### src/rtl/serial_adder.sv
// serial_adder: bit-serial N-bit adder, LSB first, one full-adder cell plus a carry
// flip-flop. Operands are captured on an accepted start. Results (sum, carry-out,
// signed overflow) are held until the next operation completes.
module serial_adder #(
    parameter int unsigned N = 4
) (
    input  logic         clk,
    input  logic         rst_n,
    input  logic         start,
    input  logic [N-1:0] num1,
    input  logic [N-1:0] num2,
    output logic         busy,
    output logic         done,
    output logic [N-1:0] sum,
    output logic         cout,
    output logic         overflow
);

    localparam int unsigned CW = (N > 2) ? $clog2(N) : 1;

    typedef enum logic [1:0] {
        IDLE = 2'd0,
        RUN  = 2'd1,
        DONE = 2'd2
    } state_e;

    state_e         state_q, state_d;
    logic [N-1:0]   a_q, a_d;
    logic [N-1:0]   b_q, b_d;
    logic [N-1:0]   ps_q, ps_d;
    logic           c_q, c_d;
    logic [CW-1:0]  cnt_q, cnt_d;
    logic [N-1:0]   sum_q, sum_d;
    logic           cout_q, cout_d;
    logic           ovf_q, ovf_d;

    // Full-adder cell, fed by the low bits of the operand shift registers
    logic           s_c;
    logic           carry_c;
    logic [N-1:0]   ps_next_c;

    always_comb begin
        s_c       = a_q[0] ^ b_q[0] ^ c_q;
        carry_c   = (a_q[0] & b_q[0]) | (a_q[0] & c_q) | (b_q[0] & c_q);
        ps_next_c = {s_c, ps_q[N-1:1]};
    end

    // Next-state and datapath update; every register holds unless its case says otherwise
    always_comb begin
        state_d = state_q;
        a_d     = a_q;
        b_d     = b_q;
        ps_d    = ps_q;
        c_d     = c_q;
        cnt_d   = cnt_q;
        sum_d   = sum_q;
        cout_d  = cout_q;
        ovf_d   = ovf_q;

        unique case (state_q)
            IDLE: begin
                if (start) begin
                    a_d     = num1;
                    b_d     = num2;
                    ps_d    = '0;
                    c_d     = 1'b0;
                    cnt_d   = '0;
                    state_d = RUN;
                end
            end
            RUN: begin
                a_d  = {1'b0, a_q[N-1:1]};
                b_d  = {1'b0, b_q[N-1:1]};
                ps_d = ps_next_c;
                c_d  = carry_c;
                if (cnt_q == CW'(N - 1)) begin
                    // Last bit: c_q is the carry into the MSB, carry_c the carry out of it
                    cnt_d   = '0;
                    sum_d   = ps_next_c;
                    cout_d  = carry_c;
                    ovf_d   = c_q ^ carry_c;
                    state_d = DONE;
                end else begin
                    cnt_d = cnt_q + CW'(1);
                end
            end
            DONE: begin
                if (start) begin
                    a_d     = num1;
                    b_d     = num2;
                    ps_d    = '0;
                    c_d     = 1'b0;
                    cnt_d   = '0;
                    state_d = RUN;
                end else begin
                    state_d = IDLE;
                end
            end
            default: begin
                state_d = IDLE;
            end
        endcase
    end

    // State and datapath registers, cleared asynchronously
    always_ff @(posedge clk or negedge rst_n) begin
        if (!rst_n) begin
            state_q <= IDLE;
            a_q     <= '0;
            b_q     <= '0;
            ps_q    <= '0;
            c_q     <= 1'b0;
            cnt_q   <= '0;
            sum_q   <= '0;
            cout_q  <= 1'b0;
            ovf_q   <= 1'b0;
        end else begin
            state_q <= state_d;
            a_q     <= a_d;
            b_q     <= b_d;
            ps_q    <= ps_d;
            c_q     <= c_d;
            cnt_q   <= cnt_d;
            sum_q   <= sum_d;
            cout_q  <= cout_d;
            ovf_q   <= ovf_d;
        end
    end

    // Status is decoded from the state register only; no path from inputs
    assign busy     = (state_q == RUN);
    assign done     = (state_q == DONE);
    assign sum      = sum_q;
    assign cout     = cout_q;
    assign overflow = ovf_q;

endmodule
### config.mk
export PLATFORM = ihp-sg13g2
export DESIGN_NAME = serial_adder
export DESIGN_NICKNAME = d
export VERILOG_FILES = /design/src/rtl/serial_adder.sv
export SDC_FILE = /design/constraint.sdc
export NUM_CORES = 1
export LEC_CHECK = 0
export BUFFER_PORTS_ARGS = -buffer_cell sg13g2_buf_2
export CORE_AREA = 22 22 85 88
export DETAILED_ROUTE_END_ITERATION = 7
export DIE_AREA = 0 0 107 110
export GPL_TIMING_DRIVEN = 0
export PLACE_DENSITY = 0.75
export SYNTH_ARGS = -nofsm -noshare
export SYNTH_HDL_FRONTEND = slang
export SYNTH_SLANG_ARGS = --single-unit
### constraint.sdc
create_clock -name clk -period 1.15 [get_ports clk]
set_input_delay 0.1725 -clock clk [delete_from_list [all_inputs] [get_ports clk]]
set_output_delay 0.1725 -clock clk [all_outputs]
set_load 0.01 [all_outputs]
**Word level (Yosys, flattened, before mapping)**

Cells that the tools add are included.

- Register bits after elaboration: 23
- Bits of input ports: 11
- Word-level logic and storage cells: 45

- $add $sub $neg: 1
- Equality and inequality tests: 6
- Muxes and demuxes: 15
- Bitwise gates (word level): 8
- Reduce and logical (&&, ||, !) cells: 6

Operator list:

| cell | count |
|---|---|
| $pmux 4 s2 | 3 |
| $mux 4 | 3 |
| $mux 2 | 4 |
| $pmux 2 s3 | 1 |
| $reduce_and 2->1 | 3 |
| $eq 2x2->1 const B | 2 |
| $ne 2x1->1 const B | 2 |
| $pmux 2 s2 | 1 |
| $and 1x1->1 | 3 |
| $xor 1x1->1 | 3 |
| $add 2x1->2 const B | 1 |
| $eq 2x1->1 const B | 1 |
| $logic_not 2->1 | 1 |
| $mux 1 | 2 |
| $ne 2x2->1 const B | 1 |
| $or 1x1->1 | 2 |
| $pmux 1 s2 | 1 |
| $reduce_bool 2->1 | 1 |
| $reduce_or 2->1 | 1 |

**Logic depth before layout (Yosys ltp)**

Gate-level depths: netlist of the first run.

- Depth after elaboration: 4
- Gate-level depth with buffers: 5

**Worst setup path after synthesis of the first run**

No wires, ideal clock.

- Path type: flip-flop to flip-flop
- From: register state_q[1]
- To: register ovf_q (netlist: overflow)
- Library setup time: 0.122 ns
- Arrival time: 0.632 ns
- Required time: 1.028 ns
- Path slack: 0.396 ns
- Cell stages (with the launch flop): 6
- Clock period less this slack: 0.754 ns
- Path through: dfrbpq_1 nand2b_2 inv_2 nand2_2 inv_4 mux2_1

- Cells in the longest elaborated chain, start to end: 2

Ends and longest elaborated chain:

| element | line | source |
|---|---|---|
| start: declaration | 27 | `state_e state_q, state_d;` |
| start signal: assignment | 118 | `state_q <= state_d;` |
| $eq 2x1->1 | -- |  |
| named net busy | 12 | `output logic busy,` |
| $reduce_and 2->1 (no line) | -- |  |
| end signal: assignment | 126 | `ovf_q <= ovf_d;` |
| end: declaration | 35 | `logic ovf_q, ovf_d;` |

The timed path passes the listed nets, and every way through them passes these cells.
A chain may end at the register's enable or synchronous reset.

**Final worst setup path of the first run**

- From: register state_q[1]
- To: output port done

- Cells in the longest elaborated chain, start to end: 1

Ends and longest elaborated chain:

| element | line | source |
|---|---|---|
| $eq 2x2->1 | 132 | `assign done = (state_q == DONE);` |
| end: declaration | 13 | `output logic done,` |

Every way passes these cells.

==> key figures, run 1 <==
Logic synthesis
  • Fraction of synthesized cell area in xor and xnor cells: 2.883%
  • Compound-cell area share of the yosys netlist: 14.05%
  • Syn Nets: between 100 and 150
  • Synth top area cells: dfrbpq_1 (54%), mux2_1 (12%), o21ai_1 (7.2%), a21oi_1 (4.1%), nor2_1 (2.9%)
  • Area share of the largest cell type after synthesis: 53.52%
  • Multiplexer share of the synthesized area: 11.71%
  • Mean Syn Cell Area: around 18 um2
  • Synth cell count leaders: dfrbpq_1 (22), o21ai_1 (16), mux2_1 (13)
  • Dominant cell type by area after synthesis: dfrbpq_1
  • Syn Inst Count: 112
  • Yosys warns: 1
  • Synth cell types: 22
  • Post-synthesis sequential area ratio: 53.52%
  • Synth Register Bits: 22
  • Main combinational cell family by area after synthesis: compound AO/OA/AOI/OAI gates
  • Count leader, synth: dfrbpq_1
  • Post-Syn Area: 2014 um2
  • Ys flop type: dfrbpq_1
  • Post-synthesis simple-gate area fraction: 13.69%

Worst setup path
  • Critical-path maximum fanout: 8
  • Worst R2R Start: state_q[0]$_DFFE_PN0P_
  • Worst Path Arrival: about 0.87 ns
  • CP max stage cell: dfrbpq_1
  • Crit-path cells: buf_1 -> buf_4 -> nor2b_1 -> buf_2
  • Crit path buf inv count: 3
  • Kind of cell adding the most delay to the critical path: buffers and inverters
  • Crit path capture type: output port
  • CP Class: reg -> out
  • Startpoint types: register
  • CP required: 0.98 ns
  • Critical path launch point: state_q[1]$_DFFE_PN0P_
  • Crit-path max cell delay: ~0.22 ns

Pwr
  • Leak Pwr: 0.1169 uW
  • Maximum vdd drop: 7.479 mV
  • Reg power frac: 57.6%
  • Clock share of power: 8.6%
  • Power Internal: around 2200 uW
  • Switch share: 27.23%
  • Switch Pwr: 808.1 uW
  • PwrDens: 1266 nW/um2
  • Gate power share: about a third

Timing
  • Post-route setup slack: 0.1041 ns
  • Total negative slack: 0 ns
  • Slew at the pin closest to its max-slew limit: 0.2552 ns
  • Max-fanout violation count: 0
  • Period minus WS final: 1.046 ns
  • Fmax: ~960 MHz
  • Max-slew violations: 0
  • Final hold vios: 0
  • RSZ-0062 raised after global routing: false
  • Final setup fails: 0
  • Clk_skew: 0.009011 ns
  • Tcrit/Tclk final: around 91%
  • Slew HR: 89.82%

Global route
  • Global route overflow: 0
  • Vias in the first global route: 911
  • Largest net degree at the start of global routing: 9
  • First-pass GRT wire length: 5.817 mm
  • GRT Util Overall: under 10%
  • Initial antenna violation count: 0

Layout
  • Synthesis-to-layout area growth: 16.40%
  • Fin nets: 157
  • Design Area, Final: 2344 um2
  • Fin util: 58.02%
  • Share of layout cells above drive strength 1: a little under a quarter
  • ANT cells: 0

Drt
  • Via density: 6.075
  • Vias: 887
  • Drt wl/cell: 25.33 um
  • # DRC: 0
  • DRT antenna net count: 0
  • DR iter-0 viols: 46
  • Post-Route WL: 3.698 mm
  • Detailed Routing Iterations Pass 1: 4

Clock network
  • Clk pin slew, worst setup/hold paths: 0.07 ns
  • Hold buffer count at cts: 0
  • Htree depth: 2
  • Clock Latency Late Sink: 0.20 ns
  • Clk root buf: buf_2
  • Clk sinks: 22
  • CTS Buffer Depth: 2
  • CTS tree: built
  • TritonCTS buffer count: 5

Floorplanning
  • Die height: 110 um
  • Core area: about 4000 um2
  • Site Rows: 17
  • Die Width: 107 um
  • Initial Util: 49.84%
  • # IOs: 19
  • Die area: 11770 um2
  • N_taps: 0

Outcome
  • Status: finished, final reports clean

Placed design
  • DP HPWL: 2.783 mm
  • GPL Wtd Cong: 0.4939
  • Placed Area: ~2200 um2
  • Port Buffers: 18
  • DP Worst Slack: -0.02574 ns

Worst hold path
  • Worst hold-check path type: in -> reg
  • Hold wc startpoint: num2[3]

Flow run
  • Max cap viols: 0
-- placed cells by master, fill, tap and decap left out, types with 2 or more instances in the layout --
cell type / n
nor2b_1: 5
buf_8: 2
xnor2_1: 3
buf_4: 2
a21oi_1: 9
buf_1: 8
a22oi_1: 4
buf_2: 25
mux2_1: 13
dfrbpq_1: 21
nand2_1: 5
o21ai_1: 16
nor2_1: 8
and2_1: 4
inv_1: 6
nand2b_1: 6
-- final timing paths --
| check | depth (start not counted) | slack (ns) | endpoint |
|---|---|---|---|
| setup reg to reg | 6 | 0.19 | overflow$_DFFE_PN0P_ |
| max in group asynchronous | 3 | 0.50 | ps_q[3]$_DFFE_PN0P_ |
| hold / removal | 3 | 0.19 | b_q[3]$_DFFE_PN0P_ |
| setup / recovery | 4 | 0.10 | done |
| hold reg to reg | 2 | 0.30 | sum[3]$_DFFE_PN0P_ |
| min in group asynchronous | 2 | 0.33 | state_q[0]$_DFFE_PN0P_ |
-- logic make-up (layout without fill, tap and decap cells) --
logic type      after synthesis  count (layout)
mux                          13              13
buf+inv                      11              45
compound gates               30              30
xor+xnor                      4               4
flops                        22              22
simple gates                 32              32
-- layer usage --
layer	GRT usage, %	part of all wire [%]	vias up	wire length [um]
Metal2	11.27	51	406	1870
Metal3	7.739	46	15	1708
Metal5	0	0	-	0
Metal4	0	3.2	0	119
Metal1	-	-	466	-
-- through the flow --
stage	hold WS [ns]	total power (uW)	std cells
finish	0.1861	2968	146
global route	0.1786	3131	146
CTS	0.1796	2943	147
detailed placement	0.2932	2659	139
global placement	0.2828	2575	130
floorplan	0.2695	2343	112
-- state kept, by name, indices dropped and copies added, names as in the netlist --
name,count
b_q,4
state_q,2
overflow,1
c_q,1
ps_q,3
cnt_q,2
sum,4
cout,1
a_q,4
-- power by group through the flow --
stage	clock [uW]	sequential, uW	combinational, uW
final	254	1710	1000
after floorplan	0	1690	651
after global placement	0	1710	863
after CTS	260	1700	982
after detailed placement	0	1730	929
after global routing	284	1750	1100
-- timing repair --
item / 4_1_cts / 5_1_grt
resized for setup: 5 / 5
endpoints found under the hold margin: 0 / 0
setup buffers: 1 / 0
endpoints found under the setup margin: 1 / 1
-- worst register-to-register path, stage by stage, from the launching register on --
cell and delay, ns:
dfrbpq_2 0.23, buf_1 0.13, nand2b_2 0.11, inv_2 0.05, nand2_2 0.11, inv_4 0.05, mux2_1 0.16
-- area by class of cell --
class / instances / area (um2)
Sequential cell: 22 / 1080
Buffer: 4 / 39.92
Fill cell: 229 / 1696
Clock buffer: 5 / 45.36
Inverter: 6 / 39.92
Multi-Input combinational cell: 79 / 852.8
Clock inverter: 2 / 10.89
Timing Repair Buffer: 28 / 275.8
(Power assumes the default switching activity.)
==> run 2, diff against run 1 <==
==> constraint.sdc (replaced) <==
create_clock -name clk -period 1.1 [get_ports clk]
set_input_delay 0.165 -clock clk [delete_from_list [all_inputs] [get_ports clk]]
set_output_delay 0.165 -clock clk [all_outputs]
set_load 0.01 [all_outputs]
==> key figures, run 2 (synthesized netlist as in run 1, its figures left out) <==
Drt
  • Via density: 6.048 (was 6.075)
  • Detailed Routing Iterations Pass 1: 4 (unchanged)
  • Vias: 883 (was 887)
  • DR iter-0 viols: 54 (was 46)
  • Drt wl/cell: 25.36 um (was 25.33 um)
  • DR WL Metal4: 117 um (was 119 um)
  • Routed wl Metal3: 1.712 mm (was 1.708 mm)
  • DRT antenna net count: 0 (unchanged)
  • # DRC: 0 (unchanged)
  • Routed length on Metal2: 1.872 mm (was 1.870 mm)
  • Post-Route WL: 3.702 mm (was 3.698 mm)

Clock network
  • Clk pin slew, worst setup/hold paths: 0.07 ns (about the same)
  • CTS tree: built (unchanged)
  • CTS Buffer Depth: 2 (unchanged)
  • Hold buffer count at cts: 0 (unchanged)
  • TritonCTS buffer count: 5 (unchanged)
  • Htree depth: 2 (unchanged)
  • Clock Latency Late Sink: 0.20 ns (about the same)
  • Clk sinks: 22 (unchanged)
  • Clk root buf: buf_2 (unchanged)

Worst setup path
  • CP Class: reg -> out (unchanged)
  • Crit path capture type: output port (unchanged)
  • Crit-path cells: buf_1 -> buf_4 -> nor2b_2 -> buf_2 (was buf_1 -> buf_4 -> nor2b_1 -> buf_2)
  • Startpoint types: register (unchanged)
  • R2R Setup Slk: 0.15 ns (was 0.19 ns)
  • CP required: 0.94 ns (was 0.98 ns)
  • CP max stage cell: dfrbpq_1 (unchanged)
  • Worst R2R Start: state_q[0]$_DFFE_PN0P_ (unchanged)
  • Crit path buf inv count: 3 (unchanged)
  • Number of stages on the worst setup path: 4 (unchanged)
  • Kind of cell adding the most delay to the critical path: buffers and inverters (unchanged)
  • FF-to-FF End: overflow$_DFFE_PN0P_ (unchanged)
  • Worst r2r path cells: 6 (unchanged)
  • Crit-path max cell delay: 0.22 ns (about the same)
  • Critical-path maximum fanout: 8 (unchanged)
  • Worst Path Arrival: 0.86 ns (was 0.87 ns)

Flow run
  • Max cap viols: 0 (unchanged)

Placed design
  • DP Worst Slack: -0.06824 ns (was -0.02574 ns)
  • GPL Wtd Cong: 0.4939 (unchanged)
  • DP HPWL: 2.783 mm (unchanged)
  • Port Buffers: 18 (unchanged)

Worst hold path
  • Hold wc startpoint: num2[3] (unchanged)
  • Hold Path Sink: b_q[3]$_DFFE_PN0P_ (unchanged)
  • Worst hold-check path type: in -> reg (unchanged)
  • Hold Crit Depth: 3 (unchanged)

Timing
  • Fmax: 974.8 MHz
  • Max-fanout violation count: 0 (unchanged)
  • Tcrit/Tclk final: 93.26%
  • RSZ-0062 raised after global routing: false (unchanged)
  • Clk_skew: 0.009522 ns (was 0.009011 ns)
  • Total negative slack: 0 ns (unchanged)
  • Worst hold slack: 0.1784 ns (was 0.1861 ns)
  • Slew HR: 89.87% (was 89.82%)
  • Post-route setup slack: 0.07411 ns (was 0.1041 ns)
  • Max-slew violations: 0 (unchanged)
  • Slew at the pin closest to its max-slew limit: 0.2539 ns (was 0.2552 ns)
  • Period minus WS final: 1.026 ns
  • Final hold vios: 0 (unchanged)
  • Final setup fails: 0 (unchanged)

Pwr
  • Leak Pwr: 0.1174 uW (was 0.1169 uW)
  • Maximum vdd drop: 7.810 mV (was 7.479 mV)
  • PwrDens: 1324 nW/um2 (was 1266 nW/um2)

Global route
  • GRT Util Overall: 4.717% (was 4.663%)
  • Largest net degree at the start of global routing: 9 (unchanged)
  • First-pass GRT wire length: 5.875 mm (was 5.817 mm)
  • Global route overflow: 0 (unchanged)
  • Initial antenna violation count: 0 (unchanged)
  • Vias in the first global route: 920 (was 911)

Floorplanning
  • Site Rows: 17 (unchanged)
  • # IOs: 19 (unchanged)
  • Die area: 11770 um2 (unchanged)
  • Die Width: 107 um (unchanged)
  • N_taps: 0 (unchanged)
  • Die height: 110 um (unchanged)
  • Core area: 4041 um2 (unchanged)
  • Initial Util: 49.84% (unchanged)

Layout
  • Share of layout cells above drive strength 1: 23.97% (was 23.29%)
  • Synthesis-to-layout area growth: 16.58% (was 16.40%)
  • ANT cells: 0 (unchanged)
  • Most common cell after layout, fill and taps aside: buf_2 (unchanged)
  • Fin nets: 157 (unchanged)
  • Most frequent cells in the layout: buf_2 (25), dfrbpq_1 (21), o21ai_1 (16) (unchanged)

Outcome
  • Status: finished, final reports clean (unchanged)
run 2: cell type report:
cell class	instances	area [um2]
clock inverters	2	10.89
repair buffers	28	275.8
fillers	226	1693
plain buffers	4	39.92
multi-input cells	79	856.4
inverters	6	39.92
flip-flops and latches	22	1080
clock buffers	5	45.36
run 2: through the flow:
stage	total power, uW	instances	cell area, um2	util [%]
4_1_cts	3099	147	2333	57.75
3_3_place_gp	2692	130	2177	53.88
2_1_floorplan	2449	112	2014	-
5_1_grt	3278	146	2348	58.11
6_report	3109	146	2348	58.11
3_5_place_dp	2780	139	2243	55.50
run 2: layer usage:
metal	share of wire (%)	vias up	global-route usage, %
Metal2	51	403	11.40
Metal3	46	15	7.707
Metal4	3.2	0	0.1634
Metal1	-	465	-
Metal5	0	-	0
run 2: power by group:
part | total [uW] | internal (uW) | switching [uW]
clock network | 264 | 96.4 | 168
logic | 1060 | 577 | 480
registers | 1790 | 1590 | 200
total | 3110 | 2260 | 848
run 2: worst max-delay path by stage:
stage	startpoint	endpoint
global placement	state_q[0]$_DFFE_PN0P_	done
detailed placement	state_q[0]$_DFFE_PN0P_	done
CTS	state_q[0]$_DFFE_PN0P_	done
floorplan	state_q[1]$_DFFE_PN0P_	overflow$_DFFE_PN0P_
global route	state_q[1]$_DFFE_PN0P_	done
finish	state_q[1]$_DFFE_PN0P_	done
run 2: repair_timing:
item	in CTS	in global routing
setup buffers	1	0
resized for setup	7	4
cloned	0	0
endpoints found under the setup margin	1	1
run 2: worst register-to-register path: stages (launching register included):
cell,delay (ns)
dfrbpq_2,0.23
buf_1,0.13
nand2b_2,0.11
inv_2,0.05
nand2_2,0.11
inv_4,0.05
mux2_1,0.16
==> run 3, diff against run 2 <==
==> constraint.sdc (replaced) <==
create_clock -name clk -period 1.23 [get_ports clk]
set_input_delay 0.1845 -clock clk [delete_from_list [all_inputs] [get_ports clk]]
set_output_delay 0.1845 -clock clk [all_outputs]
set_load 0.01 [all_outputs]
==> key figures, run 3 (synthesized netlist as in run 1, its figures left out) <==
Outcome
  • Status: finished, final reports clean (unchanged)

Timing
  • Tcrit/Tclk final: 92.08%
  • Max-slew violations: 0 (unchanged)
  • Slew HR: 89.99% (was 89.87%)
  • Total negative slack: 0 ns (unchanged)
  • Final setup fails: 0 (unchanged)
  • RSZ-0062 raised after global routing: false (unchanged)
  • Period minus WS final: 1.133 ns
  • Max-fanout violation count: 0 (unchanged)
  • Slew at the pin closest to its max-slew limit: 0.2510 ns (was 0.2539 ns)
  • Final hold vios: 0 (unchanged)
  • Fmax: 883.0 MHz
  • Clk_skew: 0.009260 ns (was 0.009522 ns)

Drt
  • Drt wl/cell: 25.03 um (was 25.36 um)
  • # DRC: 0 (unchanged)
  • Post-Route WL: 3.680 mm (was 3.702 mm)
  • DR iter-0 viols: 56 (was 54)
  • Via density: 5.932 (was 6.048)
  • Routed length on Metal2: 1.924 mm (was 1.872 mm)
  • DR WL Metal4: 66 um (was 117 um)
  • DRT antenna net count: 0 (unchanged)
  • Detailed Routing Iterations Pass 1: 4 (unchanged)
  • Vias: 872 (was 883)
  • Routed wl Metal3: 1.690 mm (was 1.712 mm)

Global route
  • Largest net degree at the start of global routing: 9 (unchanged)
  • Metal2 Use GR: 11.19% (was 11.40%)
  • Busiest layer in global routing: Metal2 (unchanged)
  • Global route overflow: 0 (unchanged)
  • Vias in the first global route: 904 (was 920)
  • GRT Util Overall: 4.628% (was 4.717%)
  • Metal4 Track Usage GR: 0% (was 0.1634%)
  • First-pass GRT wire length: 5.774 mm (was 5.875 mm)
  • Initial antenna violation count: 0 (unchanged)
  • Grt Metal3 use: 7.675% (was 7.707%)

Clock network
  • TritonCTS buffer count: 5 (unchanged)
  • CTS Buffer Depth: 2 (unchanged)
  • Clk pin slew, worst setup/hold paths: 0.07 ns (about the same)
  • Htree depth: 2 (unchanged)
  • Clk sinks: 22 (unchanged)
  • Clock Latency Late Sink: 0.20 ns (about the same)
  • Hold buffer count at cts: 0 (unchanged)
  • Clk root buf: buf_2 (unchanged)
  • CTS tree: built (unchanged)

Worst setup path
  • Worst Path Arrival: 0.95 ns (was 0.86 ns)
  • CP required: 1.05 ns (was 0.94 ns)
  • Worst R2R Start: state_q[1]$_DFFE_PN0P_ (was state_q[0]$_DFFE_PN0P_)
  • Startpoint types: register (unchanged)
  • FF-to-FF End: ps_q[3]$_DFFE_PN0P_ (was overflow$_DFFE_PN0P_)
  • CP Class: reg -> out (unchanged)
  • Critical-path maximum fanout: 8 (unchanged)
  • Worst r2r path cells: 5 (was 6)
  • Crit path capture type: output port (unchanged)
  • R2R Setup Slk: 0.30 ns (was 0.15 ns)

Worst hold path
  • Hold wc startpoint: num2[3] (unchanged)
  • Hold Path Sink: b_q[3]$_DFFE_PN0P_ (unchanged)
  • Hold Crit Depth: 3 (unchanged)
  • Worst hold-check path type: in -> reg (unchanged)

Layout
  • ANT cells: 0 (unchanged)
  • Most frequent cells in the layout: buf_2 (28), dfrbpq_1 (21), o21ai_1 (16) (was buf_2 (25), dfrbpq_1 (21), o21ai_1 (16))
  • Finished Layout Cells: 147 (was 146)
  • Fin nets: 158 (was 157)
  • Design Area, Final: 2324 um2 (was 2348 um2)
  • Share of layout cells above drive strength 1: 23.81% (was 23.97%)
  • Most common cell after layout, fill and taps aside: buf_2 (unchanged)
  • Filler cell count: 232 (was 226)
  • Synthesis-to-layout area growth: 15.41% (was 16.58%)

Pwr
  • Overall Power: 2733 uW (was 3109 uW)
  • Leak Pwr: 0.1169 uW (was 0.1174 uW)
  • Maximum vdd drop: 6.989 mV (was 7.810 mV)
  • PwrDens: 1176 nW/um2 (was 1324 nW/um2)

Placed design
  • DP HPWL: 2.783 mm (unchanged)
  • Placed Cells: 139 (unchanged)
  • Port Buffers: 18 (unchanged)
  • Placed Area: 2243 um2 (unchanged)
  • GPL Wtd Cong: 0.4939 (unchanged)

Floorplanning
  • Site Rows: 17 (unchanged)
  • Core area: 4041 um2 (unchanged)
  • Die height: 110 um (unchanged)
  • # IOs: 19 (unchanged)
  • Initial Util: 49.84% (unchanged)
  • N_taps: 0 (unchanged)
  • Die Width: 107 um (unchanged)
  • Die area: 11770 um2 (unchanged)

Flow run
  • Max cap viols: 0 (unchanged)
==> run 3: how the worst max path moves through the flow <==
stage                                 startpoint                    to  slack [ns]  cells after the start
after floorplan           state_q[1]$_DFFE_PN0P_  overflow$_DFFE_PN0P_        0.48                      5
after global placement    state_q[0]$_DFFE_PN0P_                  done        0.34                      4
after detailed placement  state_q[0]$_DFFE_PN0P_                  done        0.04                      6
after CTS                 state_q[0]$_DFFE_PN0P_                  done        0.02                      6
after global routing      state_q[0]$_DFFE_PN0P_                  done        0.02                      6
final                     state_q[0]$_DFFE_PN0P_                  done         0.1                      6
==> run 3: per-layer routing <==
metal	share of wire [%]	vias to the layer above
Metal1	-	468
Metal2	52	391
Metal3	46	13
Metal4	1.8	0
Metal5	0	-
==> run 3: stage by stage <==
step / utilization [%] / setup WS [ns] / hold WS (ns)
3_3_place_gp: 53.88 / 0.3426 / 0.2828
5_1_grt: 57.52 / 0.01933 / 0.1904
4_1_cts: 57.16 / 0.01760 / 0.1916
2_1_floorplan: - / 0.4764 / 0.2715
6_report: 57.52 / 0.09747 / 0.1985
3_5_place_dp: 55.50 / 0.04226 / 0.2932
==> run 3: layout make-up <==
class                      instances  area [um2]  share of cell area (%)
sequential                        22        1080                   46.45
multi-input combinational         79       852.8                   36.69
buffer                             5       43.55                   1.874
clock buffer                       5       45.36                   1.952
inverter                           6       39.92                   1.717
clock inverter                     2       10.89                  0.4684
timing repair buffer              28       252.2                   10.85
==> run 3: power by group <==
part           switching [uW]  internal (uW)
Sequential                168           1420
Clock                     150           86.2
Combinational             428            483
==> run 3: repair_timing <==
action                                  CTS  global route
endpoints found under the setup margin    1             1
resized for setup                         4             2
cloned                                    0             0
setup buffers                             0             1
==> run 3: worst max-delay path, cell delays in order (launching register included) <==
cell	delay (ns)
dfrbpq_2	0.20
buf_2	0.09
buf_4	0.12
buf_2	0.10
buf_4	0.12
nor2b_1	0.04
buf_2	0.08
